<file path="config.mk">
export PLATFORM = asap7
export DESIGN_NAME = data_mem_arbiter
export DESIGN_NICKNAME = d
export VERILOG_FILES = /design/src/rtl/data_mem_arbiter.sv
export SDC_FILE = /design/constraint.sdc
export NUM_CORES = 1
export LEC_CHECK = 0
export ABC_AREA = 1
export BUFFER_PORTS_ARGS = -buffer_cell BUFx3_ASAP7_75t_R
export CORE_UTILIZATION = 45
export CORNER = BC
export CTS_CLUSTER_SIZE = 12
export DETAILED_ROUTE_END_ITERATION = 16
export GPL_TIMING_DRIVEN = 0
export PLACE_DENSITY = 0.76
export RECOVER_POWER = 50
export SYNTH_ARGS = -nofsm -noshare
export SYNTH_HDL_FRONTEND = slang
export SYNTH_SLANG_ARGS = --single-unit
</file>
<file path="constraint.sdc">
# times in ps, capacitances in fF
create_clock -name iClk -period 185 [get_ports iClk]
set_input_delay 37 -clock iClk [delete_from_list [all_inputs] [get_ports iClk]]
set_output_delay 37 -clock iClk [all_outputs]
set_load 2 [all_outputs]
</file>
<file path="src/rtl/data_mem_arbiter.sv">
// -----------------------------------------------------------------------------
// data_mem_arbiter
//
// Shares the single data-memory port between the pipeline memory stage
// (requester 0) and the loader/DMA port (requester 1). Conflicts are resolved
// round-robin. Each accepted access is sequenced through IDLE -> BUSY -> DONE,
// with BUSY lasting ACCESS_CYCLES cycles. The memory-side outputs are
// registered. The memory commits stores on the falling clock edge, so the
// write strobe is raised for exactly one cycle: the final BUSY cycle.
//
// Parameters
//   DATA_WIDTH     data bus width in bits
//   ACCESS_CYCLES  memory-side cycles per transaction, 1..15
//
// Ports
//   iClk, iRst                 clock, synchronous active-high reset
//   iReq*/iWe*/iSize*/iUns*    per-requester request, store flag, size, unsigned
//   iAddr*/iWData*             per-requester byte address and right-aligned data
//   oGnt0/oGnt1                one-cycle pulse: payload latched
//   oRValid0/oRValid1          one-cycle pulse: transaction complete
//   oRData/oErr                load result / misaligned-or-reserved flag
//   oMemWriteEn/oMemLoad       registered memory strobes
//   oMemSize/oMemUns/oMemAddr/oMemWData  latched payload towards memory
//   iMemRData                  combinational read data from memory
// -----------------------------------------------------------------------------
module data_mem_arbiter #(
  parameter int DATA_WIDTH    = 32,
  parameter int ACCESS_CYCLES = 1
) (
  input  logic                  iClk,
  input  logic                  iRst,
  input  logic                  iReq0,
  input  logic                  iReq1,
  input  logic                  iWe0,
  input  logic                  iWe1,
  input  logic [1:0]            iSize0,
  input  logic [1:0]            iSize1,
  input  logic                  iUns0,
  input  logic                  iUns1,
  input  logic [31:0]           iAddr0,
  input  logic [31:0]           iAddr1,
  input  logic [DATA_WIDTH-1:0] iWData0,
  input  logic [DATA_WIDTH-1:0] iWData1,
  output logic                  oGnt0,
  output logic                  oGnt1,
  output logic                  oRValid0,
  output logic                  oRValid1,
  output logic [DATA_WIDTH-1:0] oRData,
  output logic                  oErr,
  output logic                  oMemWriteEn,
  output logic                  oMemLoad,
  output logic [1:0]            oMemSize,
  output logic                  oMemUns,
  output logic [31:0]           oMemAddr,
  output logic [DATA_WIDTH-1:0] oMemWData,
  input  logic [DATA_WIDTH-1:0] iMemRData
);

  typedef enum logic [1:0] {IDLE, BUSY, DONE} state_t;

  // The counter holds the number of BUSY cycles still to come after the
  // current one; 4 bits covers the 1..15 range of ACCESS_CYCLES.
  localparam logic [3:0] CNT_INIT     = 4'(ACCESS_CYCLES - 1);
  localparam logic       SINGLE_CYCLE = (ACCESS_CYCLES == 1);

  state_t     state_reg;
  logic [3:0] cnt_reg;
  logic       last_reg;   // requester served most recently
  logic       sel_reg;    // requester owning the current transaction
  logic       we_reg;
  logic       err_reg;

  // Payload of the requester that would win if a grant happened now.
  logic                  pick;
  logic                  pick_we;
  logic [1:0]            pick_size;
  logic                  pick_uns;
  logic [31:0]           pick_addr;
  logic [DATA_WIDTH-1:0] pick_wdata;
  logic                  pick_err;

  // Reserved size, or a half/word access that is not naturally aligned.
  function automatic logic bad_access(input logic [1:0] size, input logic [1:0] lsb);
    logic bad;
    case (size)
      2'b00:   bad = 1'b0;
      2'b01:   bad = lsb[0];
      2'b10:   bad = (lsb != 2'b00);
      default: bad = 1'b1;
    endcase
    return bad;
  endfunction

  // With both requesting, the one not served last wins; otherwise whoever asks.
  assign pick       = (iReq0 && iReq1) ? ~last_reg : iReq1;
  assign pick_we    = pick ? iWe1    : iWe0;
  assign pick_size  = pick ? iSize1  : iSize0;
  assign pick_uns   = pick ? iUns1   : iUns0;
  assign pick_addr  = pick ? iAddr1  : iAddr0;
  assign pick_wdata = pick ? iWData1 : iWData0;
  assign pick_err   = bad_access(pick_size, pick_addr[1:0]);

  always_ff @(posedge iClk) begin
    if (iRst) begin
      state_reg   <= IDLE;
      cnt_reg     <= '0;
      last_reg    <= 1'b1;  // so that requester 0 wins the first conflict
      sel_reg     <= 1'b0;
      we_reg      <= 1'b0;
      err_reg     <= 1'b0;
      oGnt0       <= 1'b0;
      oGnt1       <= 1'b0;
      oRValid0    <= 1'b0;
      oRValid1    <= 1'b0;
      oRData      <= '0;
      oErr        <= 1'b0;
      oMemWriteEn <= 1'b0;
      oMemLoad    <= 1'b0;
      oMemSize    <= '0;
      oMemUns     <= 1'b0;
      oMemAddr    <= '0;
      oMemWData   <= '0;
    end else begin
      // Handshake outputs are single-cycle pulses.
      oGnt0    <= 1'b0;
      oGnt1    <= 1'b0;
      oRValid0 <= 1'b0;
      oRValid1 <= 1'b0;
      oErr     <= 1'b0;

      case (state_reg)
        IDLE: begin
          if (iReq0 || iReq1) begin
            sel_reg   <= pick;
            we_reg    <= pick_we;
            err_reg   <= pick_err;
            oGnt0     <= ~pick;
            oGnt1     <= pick;
            oMemSize  <= pick_size;
            oMemUns   <= pick_uns;
            oMemAddr  <= pick_addr;
            oMemWData <= pick_wdata;
            // Faulting accesses still occupy the BUSY slot but never touch memory.
            oMemLoad    <= ~pick_we & ~pick_err;
            // A one-cycle access makes the first BUSY cycle also the last.
            oMemWriteEn <= SINGLE_CYCLE & pick_we & ~pick_err;
            cnt_reg     <= CNT_INIT;
            state_reg   <= BUSY;
          end
        end

        BUSY: begin
          if (cnt_reg == 4'd0) begin
            oRData      <= (we_reg || err_reg) ? '0 : iMemRData;
            oMemWriteEn <= 1'b0;
            oMemLoad    <= 1'b0;
            state_reg   <= DONE;
          end else begin
            cnt_reg     <= cnt_reg - 4'd1;
            // Strobe lands in the cycle where the counter reaches zero.
            oMemWriteEn <= (cnt_reg == 4'd1) & we_reg & ~err_reg;
          end
        end

        DONE: begin
          oRValid0  <= ~sel_reg;
          oRValid1  <= sel_reg;
          oErr      <= err_reg;
          last_reg  <= sel_reg;
          state_reg <= IDLE;
        end

        default: state_reg <= IDLE;
      endcase
    end
  end

endmodule

</file>
# Word-level counts from Yosys, hierarchy flattened
# Index checks and enable logic that the tools add are counted.
dict set report word_totals {
  out_inout_bits 106
  reg_bits 116
  in_bits 172
}
dict set report classes {
  n_reduce_logical 16
  bitwise_logic 13
  mux 20
  eq_ne 8
  addsub 1
}
# operator count
set ops {}
lappend ops {{two-way mux 32 bit} 3}
lappend ops {{inverter 1 bit} 9}
lappend ops {{two-way mux 4 bit} 2}
lappend ops {{case mux 4 bit (2 select lines)} 1}
lappend ops {{AND reduction 2 bit} 4}
lappend ops {{two-way mux 1 bit} 7}
lappend ops {{two-way mux 2 bit} 3}
lappend ops {{inequality test 2 bit (second input constant)} 3}
lappend ops {{AND reduction 3 bit} 2}
lappend ops {{AND 1 bit} 4}
lappend ops {{== test 2 x 1 -> 1 bit (second input constant)} 2}
lappend ops {{== test 2 bit (second input constant)} 2}
lappend ops {{== test 4 x 1 -> 1 bit (second input constant)} 1}
lappend ops {{zero test 2 bit} 2}
lappend ops {{zero test 4 bit} 1}
lappend ops {{case mux 1 bit (2 select lines)} 2}
lappend ops {{case mux 2 bit (2 select lines)} 1}
lappend ops {{nonzero test 2 bit} 2}
lappend ops {{subtractor 4 x 1 -> 4 bit (second input constant)} 1}
lappend ops {{case mux 1 bit (3 select lines)} 1}
lappend ops {{OR reduction 3 bit} 1}
lappend ops {{logical OR 1 bit} 2}
lappend ops {{OR reduction 2 bit} 1}
lappend ops {{logical AND 1 bit} 1}

# Depth between registers and ports, before layout
# Gate-level depths: netlist of the first run.
dict set report logic_depth {
  word_depth 9
  depth_mapped 8
}

# Worst setup path before layout of the first run
# No wires, ideal clock.
dict set report synth_path {
  path_kind {register to register}
  from {register last_reg}
  to {register err_reg}
  path_stages_with_launch 8
  period_less_slack_ps 171.5
  arrival_ps 156.5
  required_time_ps 170.0
  path_buffers 0
  setup_ps 15.0
  path_slack_ps 13.5
  cell_sequence {DFFHQNx1 > INVx2 > AOI21x1 > NAND2x1 > NAND2x1 > OAI21x1 > NAND2x1 > AO21x2}
}
dict set report synth_via {
  elab_chain_cells 5
  word_cells_on_any_way 9
  classes_between {eq/ne: 2; mux: 4; bitwise: 1; reduce/logical: 2}
}
# item line_no
set synth_lines {}
lappend synth_lines {{start, declared} 68} ;# logic last_reg;
lappend synth_lines {{start signal, assigned} 169} ;# last_reg <= sel_reg;
lappend synth_lines {{inverter 1 bit (*)} 95} ;# assign pick = (iReq0 && iReq1) ? ~last_reg : iReq1;
lappend synth_lines {{two-way mux 1 bit (*)} 95}
lappend synth_lines {{two-way mux 2 bit or two-way mux 32 bit (tied branches)} {97, 99}}
lappend synth_lines {{== test 2 bit (tied with other cells)} 85} ;# case (size)
lappend synth_lines {{case mux 1 bit (3 select lines) (*)} 85}
lappend synth_lines {{end signal, assigned} 136} ;# err_reg <= pick_err;
lappend synth_lines {{end, declared} 71} ;# logic err_reg;
# Mark *: on every way between the ends. The rest lies on a longest branch, timed or not.
# A chain may end at the register's enable or synchronous reset.

# Worst setup path in the final report of the first run
dict set report layout_path {
  from {register state_reg[0]}
  to {register oRData[16]}
}
dict set report layout_via {
  elab_chain_cells 2
}
# item line_no
set layout_lines {}
lappend layout_lines {{start, declared} 66} ;# state_t state_reg;
lappend layout_lines {{start signal, assigned} 105} ;# state_reg <= IDLE;
lappend layout_lines {{start signal, assigned} 148} ;# state_reg <= BUSY;
lappend layout_lines {{start signal, assigned} 157} ;# state_reg <= DONE;
lappend layout_lines {{== test 2 x 1 -> 1 bit} 131} ;# case (state_reg)
lappend layout_lines {{AND reduction 2 bit (no source line)} --}
lappend layout_lines {{end signal, assigned} 154} ;# oRData <= (we_reg || err_reg) ? '0 : iMemRData;
lappend layout_lines {{end, declared} 48} ;# output logic [DATA_WIDTH-1:0] oRData,
# Every way passes these cells.

==> flow_summary.json, run 1 <==
{
  "instances_no_fill": 1194,
  "criticalPathCategory": "reg2reg",
  "die-area_um2": 234,
  "synthCells": 639,
  "rr_endpoint": "oRData[16]$_SDFFE_PP0P_",
  "rrSetupSlack_ps": 5,
  "clkSlewWorstSetupHoldPaths_ps": 12,
  "areaGrowthSynthToFinish_pct": 53.2,
  "root_buffer": "BUFx4",
  "design_area_um2": 122,
  "fin_setup_tns_ps": 0,
  "fin_crit_ps": 180,
  "antenna_left": 0,
  "top_regs": "oMemAddr x32, oMemWData x32, oRData x32",
  "yosys_warnings": 1,
  "syn-cell-area_um2": 79.6,
  "rsz0062_at_grt": "no",
  "grt_pass1_vias": 7302,
  "detail_route.wl_per_cell_um": 1.86,
  "synth_cell_types": 30,
  "fin_skew_ps": 2.82,
  "synthTopCellsByCount": "INVx1 (119), DFFHQNx1 (116), AO21x1 (71)",
  "drt_iter0_drc": 174,
  "powerDensity_mw_per_mm2": 26500,
  "core.rowCount": 48,
  "hold_class": "in2reg",
  "numCtsBuffers": 17,
  "slowest_delay_ps": 45,
  "vias": 7180,
  "drv_slew": 0,
  "dp_cells": 1011,
  "endpoint": "oRData[16]$_SDFFE_PP0P_",
  "start_util_pct": 46.4,
  "insertedDiodeCount": 0,
  "via_per_inst": 6.01,
  "final_nets": 1257,
  "cp-startpoint": "state_reg[0]$_SDFFE_PP0P_",
  "synth-async-reset-ratio_pct": 0,
  "ioPinCount": 278,
  "synth_top_area_share_pct": 42.5,
  "cts_tree": "built",
  "synth_top_area_cell": "DFFHQNx1",
  "hpwl_um": 1580,
  "gp_congestion": 0.574,
  "post-route-util_pct": 71.1,
  "p_leak_nw": 77.7,
  "syn-num-nets": 811,
  "fmax_mhz": 5560,
  "yosysMostFrequentCell": "INVx1",
  "min_from": "iAddr1[16]",
  "first_pass_iters": 4,
  "die_h_um": 15.3,
  "status": "finished, final reports clean",
  "post-route-period-util_pct": 97.2,
  "clock_latency_ps": 60,
  "endpoint_kind": "register",
  "drive_above_1_share_pct": 52.6,
  "place_area_um2": 107,
  "gr-total-overflow": 0,
  "drt-total-wl_um": 2230,
  "finalSetupViolCount": 0,
  "slowest_stage": "DFFHQNx1",
  "h-tree-depth": 4,
  "cap_viol_max_count": 0,
  "fillCellCount": 915,
  "core_area_um2": 171,
  "cts.sinks": 116,
  "reg2reg_depth": 7,
  "crit_fanout": 10,
  "arrival_ps": 230,
  "crit_path_frequent_cell": "NOR2x1",
  "io_buffer_count": 276,
  "hold_viol": 0,
  "ys_ff_latch": 116,
  "grt_usage_pct": 11.4,
  "slew-limit-headroom_pct": 85.9,
  "synth.area.top_cells": "DFFHQNx1 (42%), AO21x1 (7.8%), INVx1 (6.5%), AND3x1 (6.5%), AO22x1 (5.9%)",
  "ir_drop_uv": 7660,
  "rr_startpoint": "state_reg[0]$_SDFFE_PP0P_",
  "startpoint_type": "register",
  "grt_max_degree": 17,
  "synthFlopType": "DFFHQNx1",
  "clockBufferDepth": 2,
  "drc": 0,
  "syn_avg_cell_area_um2": 0.125,
  "die_w_um": 15.3,
  "worst_slew_pin_slew_ps": 45.0,
  "grt_pass1_wl_um": 3390,
  "crit_chain": "BUFx2, NOR2x1, INVx2, NOR2x2, BUFx3, NOR2x1, AO22x1",
  "crit_required_ps": 235,
  "yosysSeqAreaShare_pct": 42.5
}
## how the worst min path moves through the flow
| stage | end | slack (ps) | cells after the start |
|---|---|---|---|
| 2_1_floorplan | cnt_reg[3]$_SDFFE_PP0P_ | 36 | 1 |
| 3_3_place_gp | oRValid0$_SDFF_PP0_ | 37 | 1 |
| 3_5_place_dp | cnt_reg[3]$_SDFFE_PP0P_ | 37 | 1 |
| 4_1_cts | oMemAddr[21]$_SDFFE_PP0P_ | 0.2 | 3 |
| 5_1_grt | oMemAddr[5]$_SDFFE_PP0P_ | -0.6 | 3 |
| 6_report | oMemAddr[16]$_SDFFE_PP0P_ | 2 | 3 |
## routing by layer
metal	up-vias	routed length (µm)	global-route usage, %
M1	2980	-	-
M2	3515	757	22.8
M3	521	982	21.2
M4	162	325	7.13
M5	2	160	5.44
M6	0	0	0
M7	-	0	0
## final cells by class
type,instances,area [µm²],share of cell area (%)
Buffer,44,4.43,3.63
Inverter,124,5.53,4.53
Clock buffer,24,4.17,3.42
Clock inverter,8,0.583,0.478
Tap cell,96,2.80,2.30
Sequential cell,116,33.8,27.7
Timing Repair Buffer,427,34.6,28.4
Multi-Input combinational cell,355,36.0,29.5
## report_power, final
group	switching (W)	internal, W
sequential	0.0000652	0.00113
combinational	0.000455	0.000552
clock	0.000409	0.000625
total	0.000929	0.00231
## worst max-delay path, delay by kind of cell, from the launching register on
family                 cells  cell delay, ps
AOI/OAI and AO/OA          1              19
DFF                        1              45
buffers and inverters      3              60
and+or+nand+nor            3              42
## cell usage in the layout, fill, tap and decap left out, types with 8 or more instances in the layout
cell and count:
NAND2x1 46, NOR2x1 36, BUFx4f 9, BUFx6f 11, AO221x2 8, AND3x1 58, INVx1 119, BUFx3 237
AO21x1 71, INVx3 8, BUFx10 16, BUFx2 219, AND3x2 11, AO221x1 24, AND2x2 39, DFFHQNx1 116
AO22x1 36
## per-stage QoR
stage | hold WS, ps | power, W | setup slack, ps
finish | 2.11 | 0.00324 | 5.11
CTS | 0.216 | 0.00324 | 1.22
detailed placement | 37.3 | 0.00216 | -7.60
global route | -0.634 | 0.00333 | 0.478
floorplan | 35.6 | 0.00183 | 13.5
global placement | 37.2 | 0.00215 | -7.42
## repair_timing
action,in CTS,in global routing
hold buffers,128,13
hold endpoints to repair,98,13
pin swaps,1,3
setup endpoints to repair,1,30
gates resized for setup,0,5
setup buffers,2,8
## cell families after synthesis
kind of cell | count (synthesis) | share of synthesized area [%]
compound gates | 150 | 21.5
xor+xnor | 2 | 0.403
buf+inv | 168 | 12.3
flops | 116 | 42.5
simple gates | 203 | 23.3
No activity file was read; power rests on OpenSTA's default activity.
==> run 2: changes to the inputs <==
- CORE_MARGIN: default -> 2
- CTS_BUF_LIST: default -> BUFx8_ASAP7_75t_R
==> run 2 against run 1 <==
Compared with the run above:
- clock-buffer cell count fell by 4
- register-to-register slack improved by 2 ps
- final cell count shrank 12%
- sequential share of layout area up 2.9 points
- global-route usage down 2.6 points
- largest power group unchanged
==> flow_summary.json, run 2 (synthesis results as in run 1) <==
{
  "rr_endpoint": "oMemWData[26]$_SDFFE_PP0P_",
  "post-route-util_pct": 64.3,
  "drc": 0,
  "die_w_um": 17.3,
  "finalSetupViolCount": 0,
  "hold_class": "in2reg",
  "arrival_ps": 216,
  "detail_route.wl_per_cell_um": 2.13,
  "p_switching_w": 0.000854,
  "switching_share_pct": 28.7,
  "vias": 6491,
  "io_buffer_count": 276,
  "top_regs": "oMemAddr x32, oMemWData x32, oRData x32",
  "gp_congestion": 0.590,
  "min_from": "iAddr1[4]",
  "endpoint_kind": "register",
  "fmax_mhz": 5620,
  "reg2reg_depth": 7,
  "first_pass_iters": 4,
  "die-area_um2": 299,
  "seqPwrFrac_pct": 40.1,
  "pre_cts_slack_ps": -7.30,
  "rrSetupSlack_ps": 7,
  "drv_slew": 0,
  "crit_fanout": 10,
  "hpwl_um": 1840,
  "crit_required_ps": 223,
  "cts_hold_buf": 0,
  "clockBufferDepth": 2,
  "drt_iter0_drc": 119,
  "antenna_left": 0,
  "cap_viol_max_count": 0,
  "rsz0062_at_grt": "no",
  "areaGrowthSynthToFinish_pct": 38.5,
  "cts_tree": "built",
  "status": "finished, final reports clean",
  "insertedDiodeCount": 0,
  "powerDensity_mw_per_mm2": 27000,
  "drt-total-wl_um": 2230,
  "core.rowCount": 48,
  "hold_viol": 0,
  "hold_end": "oMemAddr[4]$_SDFFE_PP0P_",
  "final_nets": 1111,
  "grt_max_degree": 17,
  "die_h_um": 17.3,
  "drive_above_1_share_pct": 44.4,
  "startpoint_type": "register",
  "h-tree-depth": 4,
  "mostFrequentLayoutCells": "BUFx3 (231), INVx1 (126), DFFHQNx1 (116)",
  "grt_pass1_wl_um": 3350,
  "internal-power_w": 0.00212,
  "clkSlewWorstSetupHoldPaths_ps": 11,
  "post-route-period-util_pct": 96.2,
  "fin_ws_ps": 7.00,
  "slew-limit-headroom_pct": 88.0,
  "ir_drop_uv": 8540,
  "worst_slew_pin_slew_ps": 38.3,
  "gr-total-overflow": 0,
  "fin_crit_ps": 178,
  "clock_latency_ps": 46,
  "fin_setup_tns_ps": 0,
  "ioPinCount": 278,
  "core_area_um2": 171,
  "comb_power_share_pct": 31.0,
  "mostFrequentLayoutCell": "BUFx3",
  "criticalPathCategory": "reg2reg",
  "holdPathStages": 2,
  "rr_startpoint": "state_reg[0]$_SDFFE_PP0P_",
  "numCtsBuffers": 17,
  "grt_pass1_vias": 6243,
  "place_area_um2": 107,
  "grt_usage_pct": 8.88,
  "pwr-share-clk_pct": 28.9,
  "whs_ps": 4.06,
  "cts.sinks": 116,
  "p_leak_nw": 69.8,
  "start_util_pct": 46.4,
  "design_area_um2": 110,
  "via_per_inst": 6.19,
  "root_buffer": "BUFx8",
  "fin_skew_ps": 2.27
}
## run 2: changes by cell type in the layout (fill, tap and decap cells not counted), sizes merged
cell / delta
BUF: -150
INV: +4
## run 2: worst max-delay path by stage
stage                         startpoint                    endpoint  slack [ps]
2_1_floorplan      last_reg$_SDFFE_PP1P_        err_reg$_SDFFE_PP0P_          13
6_report       state_reg[0]$_SDFFE_PP0P_  oMemWData[26]$_SDFFE_PP0P_           7
4_1_cts            last_reg$_SDFFE_PP1P_        err_reg$_SDFFE_PP0P_         0.6
3_5_place_dp                       iReq1        err_reg$_SDFFE_PP0P_          -7
5_1_grt        state_reg[0]$_SDFFE_PP0P_  oMemWData[27]$_SDFFE_PP0P_         0.5
3_3_place_gp                       iReq1        err_reg$_SDFFE_PP0P_          -7
## run 2: critical path, cell delays in order (launching register included)
cell      delay, ps
DFFHQNx1         46
NAND2x1          14
NOR2x2           20
INVx4            12
BUFx6f           19
BUFx4f           21
NAND2x1          11
AND3x2           20
## run 2: final cells by class
type | count | area (µm²)
fillers | 982 | 61.2
multi-input cells | 355 | 36.0
flip-flops and latches | 116 | 33.8
repair buffers | 281 | 23.8
inverters | 124 | 5.53
plain buffers | 44 | 4.29
clock buffers | 20 | 3.50
well taps | 96 | 2.80
clock inverters | 12 | 0.598
## run 2: power by group through the flow
stage | combinational [W] | clock [W] | sequential [W]
6_report | 0.000923 | 0.000859 | 0.00119
5_1_grt | 0.000967 | 0.000900 | 0.00120
4_1_cts | 0.000944 | 0.000867 | 0.00120
3_5_place_dp | 0.000941 | 0 | 0.00122
3_3_place_gp | 0.000938 | 0 | 0.00122
2_1_floorplan | 0.000611 | 0 | 0.00122
## run 2: routing by layer
layer | track usage (%) | up-vias | wire (µm)
M1 | - | 2688 | -
M3 | 14.8 | 505 | 881
M4 | 8.33 | 163 | 395
M6 | 0 | 0 | 0
M5 | 5.13 | 4 | 201
M2 | 16.3 | 3131 | 754
M7 | 0 | - | 0
## run 2: what timing repair did
action | 4_1_cts | 5_1_grt
setup endpoints to repair | 0 | 22
setup buffers | 0 | 5
gates resized for setup | 0 | 0
## run 2: stage by stage
stage | cells | total power (W)
after floorplan | 639 | 0.00183
after global placement | 1011 | 0.00216
after detailed placement | 1011 | 0.00216
after CTS | 1043 | 0.00301
after global routing | 1048 | 0.00307
final | 1048 | 0.00298
